==> src/rtl/mux_8x1_scan_ctrl.sv <==
// Select sequencer for a mux_8x1: steps s2/s1/s0 through all eight channels,
// samples y once per channel after a settle window and hands the byte downstream.
module mux_8x1_scan_ctrl #(
  parameter int unsigned SETTLE    = 1,
  parameter bit          MSB_FIRST = 1'b0
) (
  input  logic       clk,
  input  logic       rst,
  input  logic       start,
  input  logic       y_in,
  output logic       s2,
  output logic       s1,
  output logic       s0,
  output logic       busy,
  output logic [7:0] data_out,
  output logic       valid,
  input  logic       ready
);

  typedef enum logic [1:0] {
    IDLE  = 2'd0,
    SCAN  = 2'd1,
    VALID = 2'd2
  } state_t;

  localparam logic [3:0] RELOAD = 4'(SETTLE - 1);

  state_t     r_state;
  logic [2:0] r_sel;
  logic [3:0] r_cnt;
  logic [7:0] r_shift;
  logic [7:0] r_data;
  logic       r_valid;
  logic       r_busy;

  logic [2:0] w_idx;
  logic [7:0] w_shift_next;

  // The byte including the bit captured on this edge, so the last channel
  // reaches data_out on the same edge that enters VALID.
  always_comb begin
    w_idx               = MSB_FIRST ? ~r_sel : r_sel;
    w_shift_next        = r_shift;
    w_shift_next[w_idx] = y_in;
  end

  // NOTE: every register here is updated with <= so all of them see the
  // pre-edge values of each other; blocking = would create ordering races.
  always_ff @(posedge clk) begin
    if (rst) begin
      r_state <= IDLE;
      r_sel   <= 3'd0;
      r_cnt   <= 4'd0;
      r_shift <= 8'h00;
      r_data  <= 8'h00;
      r_valid <= 1'b0;
      r_busy  <= 1'b0;
    end else begin
      case (r_state)
        IDLE: begin
          r_sel <= 3'd0;
          if (start) begin
            r_state <= SCAN;
            r_cnt   <= RELOAD;
            r_busy  <= 1'b1;
          end
        end
        SCAN: begin
          if (r_cnt != 4'd0) begin
            r_cnt <= r_cnt - 4'd1;
          end else begin
            r_shift <= w_shift_next;
            if (r_sel != 3'd7) begin
              r_sel <= r_sel + 3'd1;
              r_cnt <= RELOAD;
            end else begin
              r_data  <= w_shift_next;
              r_valid <= 1'b1;
              r_state <= VALID;
            end
          end
        end
        VALID: begin
          if (ready) begin
            r_valid <= 1'b0;
            r_busy  <= 1'b0;
            r_sel   <= 3'd0;
            r_state <= IDLE;
          end
        end
        default: begin
          r_state <= IDLE;
          r_sel   <= 3'd0;
          r_valid <= 1'b0;
          r_busy  <= 1'b0;
        end
      endcase
    end
  end

  assign {s2, s1, s0} = r_sel;
  assign busy         = r_busy;
  assign valid        = r_valid;
  assign data_out     = r_data;

endmodule

==> config.mk <==
export PLATFORM = asap7
export DESIGN_NAME = mux_8x1_scan_ctrl
export DESIGN_NICKNAME = d
export VERILOG_FILES = /design/src/rtl/mux_8x1_scan_ctrl.sv
export SDC_FILE = /design/constraint.sdc
export NUM_CORES = 1
export LEC_CHECK = 0
export BUFFER_PORTS_ARGS = -buffer_cell BUFx2_ASAP7_75t_R
export CAP_MARGIN = 15
export CORE_MARGIN = 1
export CORE_UTILIZATION = 25
export CORNER = BC
export DETAILED_ROUTE_END_ITERATION = 7
export GPL_TIMING_DRIVEN = 0
export MAX_ROUTING_LAYER = M5
export PLACE_DENSITY_LB_ADDON = 0.2
export SYNTH_ARGS = -nofsm -noshare
export SYNTH_HDL_FRONTEND = slang
export SYNTH_SLANG_ARGS = --single-unit
==> constraint.sdc <==
# times in ps, capacitances in fF
create_clock -name clk -period 236 [get_ports clk]
set_clock_uncertainty 20 [all_clocks]
set_input_delay 0 -clock clk [delete_from_list [all_inputs] [get_ports clk]]
set_output_delay 0 -clock clk [all_outputs]
set_load 10 [all_outputs]
==> asap7_excerpts/config.mk <==
# Some lines of asap7/config.mk
# A value set with ?= is a default, which the design's own settings replace.
export DONT_USE_CELLS          = *x1p*_ASAP7* *xp*_ASAP7*
export DONT_USE_CELLS          += SDF* ICG*
export IO_PLACER_H             ?= M4
export IO_PLACER_V             ?= M5
export PLACE_DENSITY ?= 0.60
export MIN_ROUTING_LAYER       ?= M2
export MIN_CLK_ROUTING_LAYER   ?= M4
export MAX_ROUTING_LAYER       ?= M7
==> asap7_excerpts/tech.lef <==
# Some lines of asap7/lef/asap7_tech_1x_201209.lef
LAYER M1
  TYPE ROUTING ;
  DIRECTION VERTICAL ;
  PITCH 0.036 ;
  WIDTH 0.018 ;
END M1
LAYER M2
  TYPE ROUTING ;
  DIRECTION HORIZONTAL ;
  WIDTH 0.018 ;
  PITCH 0.045 0.036 ;
END M2
LAYER M3
  TYPE ROUTING ;
  DIRECTION VERTICAL ;
  PITCH 0.036 ;
  WIDTH 0.018 ;
END M3
LAYER M4
  TYPE ROUTING ;
  DIRECTION HORIZONTAL ;
  PITCH 0.048 ;
  WIDTH 0.024 ;
END M4
LAYER M5
  TYPE ROUTING ;
  DIRECTION VERTICAL ;
  PITCH 0.048 ;
  WIDTH 0.024 ;
END M5
LAYER M6
  TYPE ROUTING ;
  DIRECTION HORIZONTAL ;
  PITCH 0.064 ;
  WIDTH 0.032 ;
END M6
LAYER M7
  TYPE ROUTING ;
  DIRECTION VERTICAL ;
  PITCH 0.064 ;
  WIDTH 0.032 ;
  TYPE ROUTING ;
  DIRECTION VERTICAL ;
END M7
# Some lines of asap7/lef/asap7sc7p5t_28_R_1x_220121a.lef
SITE asap7sc7p5t
  CLASS CORE ;
  SIZE 0.054 BY 0.270 ;
END asap7sc7p5t
==> asap7_excerpts/setRC.tcl <==
# Some lines of asap7/setRC.tcl
# kohm/um and fF/um, for estimates until the routed wires are extracted.
set_layer_rc -layer M2 -resistance 4.62311E-02 -capacitance 1.84542E-01
set_layer_rc -layer M3 -resistance 3.63251E-02 -capacitance 1.53955E-01
set_layer_rc -layer M4 -resistance 2.03083E-02 -capacitance 1.89434E-01
set_layer_rc -layer M5 -resistance 1.93005E-02 -capacitance 1.71593E-01
set_layer_rc -layer M6 -resistance 1.18619E-02 -capacitance 1.76146E-01
set_layer_rc -layer M7 -resistance 1.25311E-02 -capacitance 1.47030E-01
set_wire_rc -signal -resistance 3.23151E-02 -capacitance 1.73323E-01
set_wire_rc -clock -resistance 5.13971E-02 -capacitance 1.44549E-01
==> asap7_excerpts/cells.lib <==
/* Excerpt of the cell library that the flow read, with its values unchanged. Cells: for some kinds
   of gate, the type with the most total area after synthesis of the first run. Some cells of the
   worst setup path after layout of the first run are included. Some of that path's arcs have their
   delay table, in full. Units and nominal conditions, the same in each file, are given once. Other
   cells, attributes and tables are omitted. */
/* asap7/lib/NLDM/asap7sc7p5t_AO_RVT_FF_nldm_211120.lib.gz */
library (asap7sc7p5t_AO_RVT_FF_nldm_211120) {
  delay_model : table_lookup;
  capacitive_load_unit (1,ff);
  leakage_power_unit : "1pW";
  time_unit : "1ps";
  voltage_unit : "1V";
  input_threshold_pct_fall : 50;
  input_threshold_pct_rise : 50;
  nom_temperature : 0;
  nom_voltage : 0.77;
  output_threshold_pct_fall : 50;
  output_threshold_pct_rise : 50;
  slew_lower_threshold_pct_fall : 10;
  slew_lower_threshold_pct_rise : 10;
  slew_upper_threshold_pct_fall : 90;
  slew_upper_threshold_pct_rise : 90;
  operating_conditions (PVT_0P77V_0C) {
    process : 1;
    temperature : 0;
    voltage : 0.77;
  }
  lu_table_template (delay_template_7x7_x1) {
    variable_1 : input_net_transition;
    variable_2 : total_output_net_capacitance;
  }
  cell (AOI21x1_ASAP7_75t_R) {
    area : 0.11664;
    pin (Y) {
      direction : output;
      function : "(!A1 * !B) + (!A2 * !B)";
      max_capacitance : 23.04;
      timing () {
        related_pin : "A1";
        timing_sense : negative_unate;
        timing_type : combinational;
        cell_rise (delay_template_7x7_x1) {
          index_1 ("5, 10, 20, 40, 80, 160, 320");
          index_2 ("0.36, 0.72, 1.44, 2.88, 5.76, 11.52, 23.04");
          values ( \
            "5.96814, 7.00437, 8.97875, 12.7661, 20.1556, 34.7842, 63.9627", \
            "6.90835, 8.06032, 10.0689, 13.8955, 21.3279, 36.0135, 65.1987", \
            "8.19471, 9.52115, 11.8893, 16.1288, 23.6446, 38.3999, 67.5834", \
            "10.0914, 11.7436, 14.5985, 19.5889, 28.0893, 42.9824, 72.2318", \
            "12.8026, 14.9031, 18.5292, 24.7752, 35.0048, 51.9836, 82.2085", \
            "16.9301, 19.694, 24.4606, 32.3027, 45.0723, 65.3918, 100.019", \
            "23.0616, 26.7893, 33.0203, 43.1364, 59.5542, 85.3671, 126.967" \
          );
        }
      }
    }
    pin (A1) {
      direction : input;
      capacitance : 1.23979;
    }
    pin (A2) {
      direction : input;
      capacitance : 1.08977;
    }
    pin (B) {
      direction : input;
      capacitance : 1.24162;
    }
  }
}
/* asap7/lib/NLDM/asap7sc7p5t_INVBUF_RVT_FF_nldm_220122.lib.gz */
library (asap7sc7p5t_INVBUF_RVT_FF_nldm_211120) {
  cell (INVx1_ASAP7_75t_R) {
    area : 0.04374;
    leakage_power () {
      value : 32.6162;
    }
    pin (Y) {
      direction : output;
      function : "!A";
      max_capacitance : 46.08;
    }
    pin (A) {
      direction : input;
      capacitance : 0.683716;
    }
  }
}
/* asap7/lib/NLDM/asap7sc7p5t_OA_RVT_FF_nldm_211120.lib.gz */
library (asap7sc7p5t_OA_RVT_FF_nldm_211120) {
  cell (OA211x2_ASAP7_75t_R) {
    area : 0.11664;
    leakage_power () {
      value : 109.87;
    }
    pin (Y) {
      direction : output;
      function : "(A1 * B * C) + (A2 * B * C)";
      max_capacitance : 92.16;
    }
    pin (A1) {
      direction : input;
      capacitance : 0.541166;
    }
    pin (A2) {
      direction : input;
      capacitance : 0.570419;
    }
    pin (B) {
      direction : input;
      capacitance : 0.437017;
    }
    pin (C) {
      direction : input;
      capacitance : 0.447261;
    }
  }
}
/* asap7/lib/NLDM/asap7sc7p5t_SIMPLE_RVT_FF_nldm_211120.lib.gz */
library (asap7sc7p5t_SIMPLE_RVT_FF_nldm_250407) {
  lu_table_template (delay_template_7x7) {
    variable_1 : input_net_transition;
    variable_2 : total_output_net_capacitance;
  }
  cell (AND3x1_ASAP7_75t_R) {
    area : 0.08748;
    cell_leakage_power : 64.4823;
    leakage_power () {
      value : 64.4823;
    }
    pin (Y) {
      direction : output;
      function : "(A * B * C)";
      max_capacitance : 46.08;
    }
    pin (A) {
      direction : input;
      capacitance : 0.653322;
    }
    pin (B) {
      direction : input;
      capacitance : 0.612447;
    }
    pin (C) {
      direction : input;
      capacitance : 0.645417;
    }
  }
  cell (AND4x1_ASAP7_75t_R) {
    area : 0.10206;
    pin (Y) {
      direction : output;
      function : "(A * B * C * D)";
      max_capacitance : 46.08;
      timing () {
        related_pin : "A";
        timing_sense : positive_unate;
        timing_type : combinational;
        cell_rise (delay_template_7x7) {
          index_1 ("5, 10, 20, 40, 80, 160, 320");
          index_2 ("0.72, 1.44, 2.88, 5.76, 11.52, 23.04, 46.08");
          values ( \
            "19.0343, 21.9196, 26.763, 35.1599, 50.6907, 81.0058, 141.408", \
            "20.1919, 23.0759, 27.9072, 36.3079, 51.8426, 82.1656, 142.56", \
            "22.7831, 25.654, 30.4707, 38.8797, 54.4157, 84.7502, 145.151", \
            "26.5672, 29.4923, 34.4487, 42.9974, 58.6001, 88.9564, 149.341", \
            "32.1184, 34.9977, 39.8546, 48.3928, 64.3509, 94.8272, 155.25", \
            "40.0788, 43.1041, 48.04, 56.4887, 72.2056, 102.867, 163.706", \
            "51.695, 55.0358, 60.1976, 68.893, 84.6204, 115.229, 175.99" \
          );
        }
      }
    }
    pin (A) {
      direction : input;
      capacitance : 0.65759;
    }
    pin (B) {
      direction : input;
      capacitance : 0.613859;
    }
    pin (C) {
      direction : input;
      capacitance : 0.612111;
    }
    pin (D) {
      direction : input;
      capacitance : 0.630056;
    }
  }
}
/* asap7/lib/NLDM/asap7sc7p5t_SEQ_RVT_FF_nldm_220123.lib */
library (asap7sc7p5t_SEQ_RVT_FF_nldm_220123) {
  cell (DFFHQNx1_ASAP7_75t_R) {
    area : 0.2916;
    leakage_power () {
      value : 150.698;
    }
    pin (QN) {
      direction : output;
      function : "IQN";
      max_capacitance : 46.08;
    }
    pin (CLK) {
      direction : input;
      capacitance : 0.52201;
    }
    pin (D) {
      direction : input;
      capacitance : 0.62135;
    }
    ff (IQN,IQNN) {
      clocked_on : "CLK";
      next_state : "!D";
    }
  }
}
## Cells and area after synthesis of the first run, for the excerpt's cell types

Cells by type:

| cell | number | area (sq um) |
|---|---|---|
| DFFHQNx1 | 26 | 7.582 |
| AND3x1 | 16 | 1.400 |
| OA211x2 | 12 | 1.400 |
| INVx1 | 22 | 0.962 |
| AOI21x1 | 8 | 0.933 |
| AND4x1 | 2 | 0.204 |
| types not in the excerpt (25) | 62 | 6.926 |
| total | 148 | 19.406 |

## Worst setup path after layout of the first run, arc by arc

Loads are pin plus wire capacitance. Wire resistance can move a delay away from a plain table lookup.

| launch | value |
|---|---|
| kind | register to register |
| clock arrival at the launching flip-flop | 38.7 ps |

Arcs:

| cell | timing arc | edge in and out | input wire delay (ps) | input transition (ps) | fanout | load (fF) | cell delay (ps) |
|---|---|---|---|---|---|---|---|
| DFFHQNx1 | CLK -> QN | rise -> rise | 0.0 | 34.7 | 6 | 4.72 | 55.0 |
| AND4x1 | A -> Y | rise -> rise | 0.4 | 37.8 | 1 | 1.38 | 28.8 |
| BUFx6f | A -> Y | rise -> rise | 0.1 | 14.8 | 8 | 7.08 | 15.8 |
| AND4x1 | D -> Y | rise -> rise | 1.5 | 12.1 | 1 | 0.70 | 22.3 |
| BUFx3 | A -> Y | rise -> rise | 0.0 | 10.4 | 8 | 7.35 | 18.9 |
| NAND2x1 | B -> Y | rise -> fall | 0.6 | 18.6 | 1 | 0.72 | 7.3 |
| BUFx2 | A -> Y | fall -> fall | 0.1 | 9.0 | 1 | 1.40 | 14.6 |
| AOI21x1 | A1 -> Y | fall -> rise | 0.1 | 6.9 | 1 | 0.71 | 7.4 |
| BUFx2 | A -> Y | rise -> rise | 0.1 | 16.0 | 1 | 0.67 | 14.8 |

| end of the path | value |
|---|---|
| arrival | 226.5 ps |
| data required time | 247.9 ps |
| slack | 21.4 ps |

==> impl_metrics.py, run 1 <==
metrics = {
    "outcome": {
        "outcome": "finished clean",
    },
    "clock_tree": {
        "htree_num_levels": 1,
        "clk_root_buffer_cell": "BUFx2",
        "cts_tree": "done",
        "cts.reportedPaths.clkPinSlew_ps": 35,
        "cts_setup_buffers": 0,
        "cts_inserted_buffers": 3,
        "clockBufferDepth": 2,
        "cts_sinks": 26,
        "worstSkewPairLatency_ps": 39,
    },
    "worst_hold_path": {
        "min_from": "start",
        "min_path_type": "in -> reg",
        "cell_depth_of_the_worst_min_delay_path": 6,
    },
    "sta": {
        "max_slew_vio_count": 0,
        "final.min_clock_period_ps": 215,
        "slew-limit-headroom_pct": 85.9,
        "worstMarginPinSlew_ps": 45.2,
        "fmaxAchievable_mhz": 4660,
        "sum_neg_setup_slack_ps": 0,
        "whs_ps": 5.41,
        "setup_repair_after_global_routing_missed_its_margin": "no",
        "timing_hold_violations_final": 0,
        "portion_of_the_clock_cycle_consumed_by_the_worst_path_in_the_final_layout_pct": 90.9,
        "setup-violations-final": 0,
    },
    "drt": {
        "post-route-drc-count": 0,
        "drt_first_iter_violations": 49,
        "post_drt_via_cell_ratio": 5.73,
        "wl_per_cell_um": 1.53,
        "drt-pass1-iter-count": 3,
        "vias": 1438,
        "routed_wirelength_um": 384,
        "drtAntennaViolNets": 0,
    },
    "cells_and_area": {
        "area_growth_syn_to_layout_pct": 24.3,
        "n_antenna_cell": 0,
        "fin_nets": 194,
        "layout-drive-gt1-share_pct": 43.3,
    },
    "pwr": {
        "max-vdd-ir-drop_mv": 2.03,
        "power.density_nw_per_um2": 11900,
        "p_leak_nw": 15.2,
    },
    "synth": {
        "ys_seq_elements": 26,
        "synthArstFlopShare_pct": 0,
        "synthFlopType": "DFFHQNx1",
        "post-synth-top-area-fraction_pct": 39.1,
        "synth_seq_area_share_pct": 39.1,
        "netlist_instances": 148,
        "netlist_area_um2": 19.4,
        "synth_commonest_cells": "26 x DFFHQNx1, 22 x INVx1, 16 x AND3x1",
        "synth_most_common_cell": "DFFHQNx1",
        "synthesis.area_per_instance_um2": 0.131,
        "yosys.area.top_type": "DFFHQNx1",
        "synthesis.nets": 153,
        "synth.top_cells.by_area": "DFFHQNx1 39%, AND3x1 7.2%, OA211x2 7.2%, INVx1 5.0%, AOI21x1 4.8%",
        "netlist-cell-type-count": 31,
        "yosys_warnings": 1,
    },
    "critical_path": {
        "worstSetupEndpointType": "register",
        "critical_path_buf_inv_count": 4,
        "reg2reg_from": "r_cnt[0]",
        "worst_path_dominant_cell_family": "buffers and inverters",
        "crit_arrival_ps": 226,
        "crit_path_start_kind": "register",
        "worst_setup_path_startpoint": "r_cnt[0]",
        "cp_slowest_stage_delay_ps": 55,
        "critPathSlowestCell": "DFFHQNx1",
        "cp.depth": 8,
        "required_ps": 248,
        "crit_fanout": 8,
        "critPathKind": "reg -> reg",
        "critical_path.cell_chain": "AND4x1 > BUFx6f > AND4x1 > BUFx3 > NAND2x1 > BUFx2 > AOI21x1 > BUFx2",
        "worst_reg_to_reg_path_cell_count": 8,
    },
    "floorplan": {
        "fp.dieH_um": 10.8,
        "initial_core_util_pct": 25.7,
        "die_width_um": 10.8,
        "pin_count": 18,
        "floorplan.core_area_um2": 75.6,
        "core.rowCount": 32,
        "die_area_um2": 117,
    },
    "placed_design": {
        "place_congestion": 0.503,
        "io_buffer_count": 17,
        "place_hpwl_um": 286,
    },
    "global_route": {
        "grt_overflow": 0,
        "global_route.usage.total_pct": 5.71,
        "grt_max_degree": 14,
        "grt_first_pass_wirelength_um": 651,
        "grt_pass1_vias": 1437,
    },
    "run": {
        "max_cap_violations": 0,
    },
}
flip-flops by register name (all words and copies together), names as in the netlist:
name,count
valid,1
data_out,8
r_cnt,4
busy,1
r_state,2
r_shift,7
r_sel,3
stage by stage:
stage	std cells	setup slack, ps	area (um^2)	utilization [%]	total power [mW]
after global routing	251	18.1	24.1	31.9	0.297
final	251	21.4	24.1	31.9	0.288
after global placement	229	34.0	22.5	29.8	0.222
after floorplan	148	40.7	19.4	-	0.215
after detailed placement	229	33.3	22.5	29.8	0.223
after CTS	251	26.8	24.1	31.9	0.290
cells in the final DEF (no fill, tap or decap), types with 2 or more instances in the layout:
| cell | n |
|---|---|
| OAI21x1 | 3 |
| AND4x1 | 2 |
| INVx1 | 22 |
| OR3x1 | 2 |
| AOI21x1 | 8 |
| AND3x1 | 16 |
| DFFHQNx1 | 26 |
| OA211x2 | 12 |
| BUFx3 | 2 |
| AO21x1 | 5 |
| BUFx6f | 2 |
| NAND2x1 | 6 |
| OA21x2 | 8 |
| OR2x2 | 3 |
| AND2x2 | 4 |
| BUFx2 | 42 |
| AOI211x1 | 5 |
| OR4x1 | 2 |
| OR5x1 | 5 |
report_power, final:
group	internal, mW	switching [mW]	total (mW)
registers	0.170	0.00364	0.173
clock network	0.0176	0.0498	0.0673
logic	0.0202	0.0272	0.0473
worst min-delay path: cells and delay by family:
family / cells / cell delay, ps
AO/OA/AOI/OAI: 1 / 18
buffers and inverters: 4 / 47
AND/OR/NAND/NOR: 1 / 13
routing by layer:
metal	up-vias	share of wire [%]	global-route usage [%]	wire length, um
M4	9	3.9	1.39	15
M7	-	0	-	0
M2	793	47	10.5	180
M5	0	1.0	0.481	4
M3	36	48	8.84	184
M1	600	-	-	-
M6	0	0	-	0
cells by family after synthesis:
logic type / count (synthesis) / share of synthesized area (%)
DFF: 26 / 39.1
AOI/OAI and AO/OA: 42 / 25.4
and+or+nand+nor: 48 / 24.9
buffers and inverters: 32 / 10.7
final cells by class:
class	instances	area (um^2)
clock buffers	3	0.219
fillers	383	51.5
flip-flops and latches	26	7.58
well taps	64	1.87
plain buffers	9	1.05
inverters	23	1.02
repair buffers	36	2.62
multi-input cells	90	9.75
worst paths after layout:
| path | endpoint | slack (ps) |
|---|---|---|
| setup / recovery | data_out[7] | 21 |
| hold / removal | busy | 5 |
| setup reg to reg | data_out[7] | 21 |
| hold reg to reg | data_out[1] | 21 |
timing repair:
| action | in CTS | in global routing |
|---|---|---|
| setup endpoints to repair | 0 | 0 |
| hold endpoints to repair | 24 | 0 |
| gates resized for setup | 0 | 0 |
| hold buffers | 19 | 0 |
(Power assumes the default switching activity.)
==> run 2, diff against run 1 <==
ABC_AREA = 1   (was default)
GPL_ROUTABILITY_DRIVEN = 1   (was default)
==> run 2 against run 1 <==
Synthesized cell count up 22%; synthesized area rose by 14%; critical path depth is 1 lower; cell count up 14%; first-iteration DRC count shrank 63%; final area rose by 12%; clock-buffer cell count unchanged; worst setup slack improved by 10 ps; global-route usage is 0.43 points lower; worst hold slack worse by 3.7 ps; fmax up 5.1%; sequential cell count stayed put; largest cell class unchanged.
==> impl_metrics.py, run 2 <==
metrics = {
    "drt": {
        "m3RoutedLength_um": 192,
        "detail_route.wirelength.m2_um": 199,
        "m4_length_um": 7,
        "drt-pass1-iter-count": 2,
        "drtAntennaViolNets": 0,
        "wl_per_cell_um": 1.43,
        "vias": 1458,
        "drt_first_iter_violations": 18,
        "post_drt_via_cell_ratio": 5.08,
        "post-route-drc-count": 0,
        "routed_wirelength_um": 410,
    },
    "synth": {
        "synth_seq_area_share_pct": 34.1,
        "synth.top_cells.by_area": "DFFHQNx1 34%, NAND2x1 13%, AOI21x1 11%, OAI21x1 7.9%, INVx1 4.9%",
        "synth_commonest_cells": "34 x NAND2x1, 26 x DFFHQNx1, 25 x INVx1",
        "yosys.area.top_type": "DFFHQNx1",
        "netlist-cell-type-count": 22,
        "netlist_instances": 181,
        "netlist_area_um2": 22.2,
        "yosys_warnings": 1,
        "synthArstFlopShare_pct": 0,
        "post-synth-top-area-fraction_pct": 34.1,
        "synth_most_common_cell": "NAND2x1",
        "ys_seq_elements": 26,
        "synthesis.area_per_instance_um2": 0.123,
        "synthesis.nets": 186,
        "synthFlopType": "DFFHQNx1",
    },
    "cells_and_area": {
        "layout-drive-gt1-share_pct": 32.0,
        "number_of_flip_flops_under_the_largest_register_name": 8,
        "area_growth_syn_to_layout_pct": 21.4,
        "layout.core_utilization_pct": 31.3,
        "final.fill_count": 437,
        "n_antenna_cell": 0,
        "number_of_cells_in_the_finished_layout_apart_from_fillers": 287,
        "fin_nets": 225,
        "mostFrequentLayoutCell": "BUFx2",
        "layout_common_cells": "42 x BUFx2, 34 x NAND2x1, 26 x DFFHQNx1",
    },
    "pwr": {
        "p_total_uw": 306,
        "p_leak_nw": 16.0,
        "max-vdd-ir-drop_mv": 2.58,
        "power.density_nw_per_um2": 11300,
    },
    "clock_tree": {
        "cts.repair.resized": 0,
        "cts_tree": "done",
        "cts.reportedPaths.clkPinSlew_ps": 37,
        "clockBufferDepth": 2,
        "cts_sinks": 26,
        "worstSkewPairLatency_ps": 39,
        "cts_inserted_buffers": 3,
        "htree_num_levels": 1,
        "clk_root_buffer_cell": "BUFx2",
    },
    "placed_design": {
        "post-place-cells": 264,
        "io_buffer_count": 15,
        "place_hpwl_um": 307,
        "place_congestion": 0.546,
    },
    "critical_path": {
        "path_common_cell": "NOR2x2",
        "critPathKind": "reg -> reg",
        "crit_arrival_ps": 214,
        "worst_reg_to_reg_path_cell_count": 7,
        "critical_path.cell_chain": "INVx4 > NOR2x2 > NAND2x2 > INVx5 > NAND2x2 > NOR2x2 > NOR2x2",
        "crit_fanout": 10,
        "required_ps": 246,
        "worst_path_dominant_cell_family": "simple AND/OR/NAND/NOR gates",
        "crit_path_start_kind": "register",
        "critical_path_buf_inv_count": 2,
        "critPathSlowestCell": "DFFHQNx1",
        "worstSetupEndpointType": "register",
        "cp_slowest_stage_delay_ps": 53,
        "cp.depth": 7,
    },
    "worst_hold_path": {
        "cell_depth_of_the_worst_min_delay_path": 7,
        "min_path_type": "in -> reg",
    },
    "floorplan": {
        "floorplan.core_area_um2": 86.3,
        "fp.dieH_um": 11.4,
        "die_width_um": 11.4,
        "die_area_um2": 131,
        "pin_count": 18,
        "core.rowCount": 34,
        "initial_core_util_pct": 25.7,
    },
    "sta": {
        "timing_hold_violations_final": 0,
        "sum_neg_setup_slack_ps": 0,
        "max_slew_vio_count": 0,
        "whs_ps": 1.75,
        "setup-violations-final": 0,
        "fmaxAchievable_mhz": 4900,
        "portion_of_the_clock_cycle_consumed_by_the_worst_path_in_the_final_layout_pct": 86.5,
        "worstMarginPinSlew_ps": 56.6,
        "setup_repair_after_global_routing_missed_its_margin": "no",
        "slew-limit-headroom_pct": 82.3,
        "final.min_clock_period_ps": 204,
    },
    "global_route": {
        "grt_max_degree": 16,
        "global_route.usage.total_pct": 5.28,
        "grt_first_pass_wirelength_um": 689,
        "grt_pass1_vias": 1486,
        "grt_overflow": 0,
    },
    "run": {
        "max_cap_violations": 0,
    },
    "outcome": {
        "outcome": "finished clean",
    },
}
run 2: path summary, 6_finish.rpt:
check	from	endpoint	slack, ps
worst max register to register	r_state[1]	data_out[5]	32
worst max-delay path	r_state[1]	data_out[5]	32
worst min-delay path	ready	r_state[1]	2
worst min register to register	valid	valid	26
run 2: final cells by class:
type | count | area, um^2 | area share, %
clock inverters | 1 | 0.0729 | 0.270
clock buffers | 3 | 0.219 | 0.811
plain buffers | 7 | 0.627 | 2.33
well taps | 68 | 1.98 | 7.36
flip-flops and latches | 26 | 7.58 | 28.1
repair buffers | 34 | 2.48 | 9.19
inverters | 31 | 1.53 | 5.68
multi-input cells | 117 | 12.5 | 46.2
run 2: power breakdown:
group / internal [mW] / switching (mW) / leakage (nW)
clock: 0.0202 / 0.0564 / 0.179
sequential: 0.170 / 0.00244 / 4.26
combinational: 0.0203 / 0.0368 / 11.6
total: 0.210 / 0.0956 / 16.0
run 2: stage by stage:
step / instance area (um^2) / worst slack (ps)
finish: 27.0 / 31.9
global route: 27.0 / 22.8
CTS: 27.0 / 30.6
detailed placement: 25.3 / 34.2
global placement: 25.3 / 34.3
floorplan: 22.2 / 47.2
run 2: per-layer routing:
layer / track usage, % / part of all wire [%] / up-vias
M7: - / 0 / -
M6: - / 0 / 0
M5: 1.40 / 2.4 / 0
M4: 0.601 / 1.7 / 11
M3: 7.70 / 47 / 26
M2: 10.1 / 49 / 781
M1: - / - / 640
run 2: what timing repair did:
item                                    CTS  global route
hold buffers                             19             0
setup buffers                             0             0
hold endpoints to repair                 26             0
endpoints found under the setup margin    0             0
run 2: cell families (layout without fill, tap and decap cells):
family / count (synthesis) / in the layout / synth area share [%]
AO/OA/AOI/OAI: 51 / 51 / 25.2
AND/OR/NAND/NOR: 66 / 66 / 30.9
flip-flops: 26 / 26 / 34.1
buffers and inverters: 38 / 76 / 9.72
run 2: worst register-to-register path, delay by kind of cell (launching register included):
family	cells	stage delay [ps]
flip-flops	1	53
buffers and inverters	2	22
AND/OR/NAND/NOR	5	100
==> run 3, diff against run 2 <==
ABC_AREA = default   (was 1)
CORE_UTILIZATION = 50   (was 25)
==> run 3 against run 2 <==
Via count rose by 1.4%; clock-buffer cell count rose by 1; largest cell class unchanged; sequential cell count did not move; wire length fell by 14%; largest power group unchanged; sequential power barely moved.
==> impl_metrics.py, run 3 (synthesis results as in run 1) <==
metrics = {
    "critical_path": {
        "worst_reg_to_reg_path_cell_count": 8,
        "critPathKind": "reg -> reg",
        "worstSetupEndpointType": "register",
        "crit_path_start_kind": "register",
        "required_ps": 247,
        "cp_slowest_stage_delay_ps": 55,
        "crit_fanout": 8,
        "critPathSlowestCell": "DFFHQNx1",
        "critical_path.cell_chain": "AND4x1 > BUFx6f > AND4x1 > BUFx3 > NAND2x1 > BUFx2 > AOI21x1 > BUFx2",
        "crit_arrival_ps": 226,
    },
    "drt": {
        "routed_wirelength_um": 353,
        "drt-pass1-iter-count": 2,
        "m4_length_um": 27,
        "maxUsedRoutingLayer": "M5",
        "post_drt_via_cell_ratio": 6.38,
        "drtAntennaViolNets": 0,
        "wl_per_cell_um": 1.52,
        "m3RoutedLength_um": 173,
        "drt_first_iter_violations": 53,
        "post-route-drc-count": 0,
        "detail_route.wirelength.m2_um": 143,
        "vias": 1479,
    },
    "sta": {
        "fmaxAchievable_mhz": 4630,
        "slew-limit-headroom_pct": 86.2,
        "setup_slack_ps": 20.2,
        "sum_neg_setup_slack_ps": 0,
        "whs_ps": 5.06,
        "max_slew_vio_count": 0,
        "final.min_clock_period_ps": 216,
        "portion_of_the_clock_cycle_consumed_by_the_worst_path_in_the_final_layout_pct": 91.4,
        "setup-violations-final": 0,
        "worstMarginPinSlew_ps": 44.3,
        "timing_hold_violations_final": 0,
        "setup_repair_after_global_routing_missed_its_margin": "no",
    },
    "placed_design": {
        "pre_cts_slack_ps": 34.0,
        "place_hpwl_um": 251,
        "place_congestion": 0.551,
        "io_buffer_count": 17,
        "detailed_place.area_um2": 21.9,
    },
    "global_route": {
        "grt_max_degree": 15,
        "grt_pass1_vias": 1433,
        "grt_first_pass_wirelength_um": 627,
        "grt_overflow": 0,
        "global_route.usage.total_pct": 9.35,
    },
    "cells_and_area": {
        "fin_nets": 194,
        "layout_common_cells": "42 x BUFx2, 26 x DFFHQNx1, 22 x INVx1",
        "n_antenna_cell": 0,
        "area_growth_syn_to_layout_pct": 21.9,
        "layout-drive-gt1-share_pct": 43.6,
        "finish.instance_area_um2": 23.6,
        "number_of_flip_flops_under_the_largest_register_name": 8,
        "mostFrequentLayoutCell": "BUFx2",
    },
    "clock_tree": {
        "htree_num_levels": 1,
        "clockBufferDepth": 2,
        "clk_root_buffer_cell": "BUFx2",
        "cts_setup_buffers": 0,
        "cts_sinks": 26,
        "cts_inserted_buffers": 3,
        "cts_tree": "done",
        "worstSkewPairLatency_ps": 37,
        "cts.reportedPaths.clkPinSlew_ps": 32,
    },
    "floorplan": {
        "core.rowCount": 22,
        "initial_core_util_pct": 53.1,
        "die_width_um": 8.23,
        "fp.dieH_um": 8.23,
        "die_area_um2": 67.7,
        "pin_count": 18,
        "floorplan.core_area_um2": 36.6,
    },
    "worst_hold_path": {
        "cell_depth_of_the_worst_min_delay_path": 6,
        "min_path_type": "in -> reg",
    },
    "pwr": {
        "max-vdd-ir-drop_mv": 3.56,
        "p_total_uw": 299,
        "power.density_nw_per_um2": 12700,
        "p_leak_nw": 15.3,
    },
    "outcome": {
        "outcome": "finished clean",
    },
    "run": {
        "max_cap_violations": 0,
    },
}
## run 3: changes by cell type in the layout (fill, tap and decap cells not counted), moves of 4 or more
cell,change
AND3x1,+14
OA211x2,+12
NOR2x2,-7
NOR2x1,-11
AOI211x1,+5
OR5x1,+5
AOI21x1,-13
AO21x1,-4
NAND2x1,-28
OAI21x1,-12
## run 3: repair_timing
| action | in CTS | in global routing |
|---|---|---|
| resized for setup | 0 | 0 |
| hold buffers | 19 | 0 |
| hold endpoints to repair | 24 | 0 |
## run 3: per-layer routing
metal	vias to the layer above	GRT usage, %
M2	803	16.7
M4	13	1.66
M3	62	14.4
M7	-	-
M1	601	-
M6	0	-
M5	0	2.13
## run 3: worst max-delay path: cells and delay by family (launching register included)
family                 cells  cell delay, ps
DFF                        1              55
and+or+nand+nor            3              59
AOI/OAI and AO/OA          1               7
buffers and inverters      4              64
## run 3: final cells by class
class                   count  area, um^2
well taps                  44        1.28
repair buffers             36        2.62
inverters                  23        1.02
plain buffers               9        1.05
clock buffers               4       0.335
flip-flops and latches     26        7.58
multi-input cells          90        9.75
fillers                   220        12.9
## run 3: report_power, final
group | total, mW | switching (mW) | internal, mW
Combinational | 0.0473 | 0.0271 | 0.0202
Clock | 0.0787 | 0.0511 | 0.0276
Sequential | 0.173 | 0.00367 | 0.170
## run 3: final timing paths
check / slack (ps) / end / start
setup reg to reg: 20 / data_out[7] / r_cnt[0]
hold / removal: 5 / busy / start
hold reg to reg: 22 / data_out[0] / data_out[0]
setup / recovery: 20 / data_out[7] / r_cnt[0]
## run 3: stage by stage
step	std cells	util (%)
floorplan	148	-
global placement	209	60.0
detailed placement	209	60.0
CTS	232	64.7
global route	232	64.7
finish	232	64.7
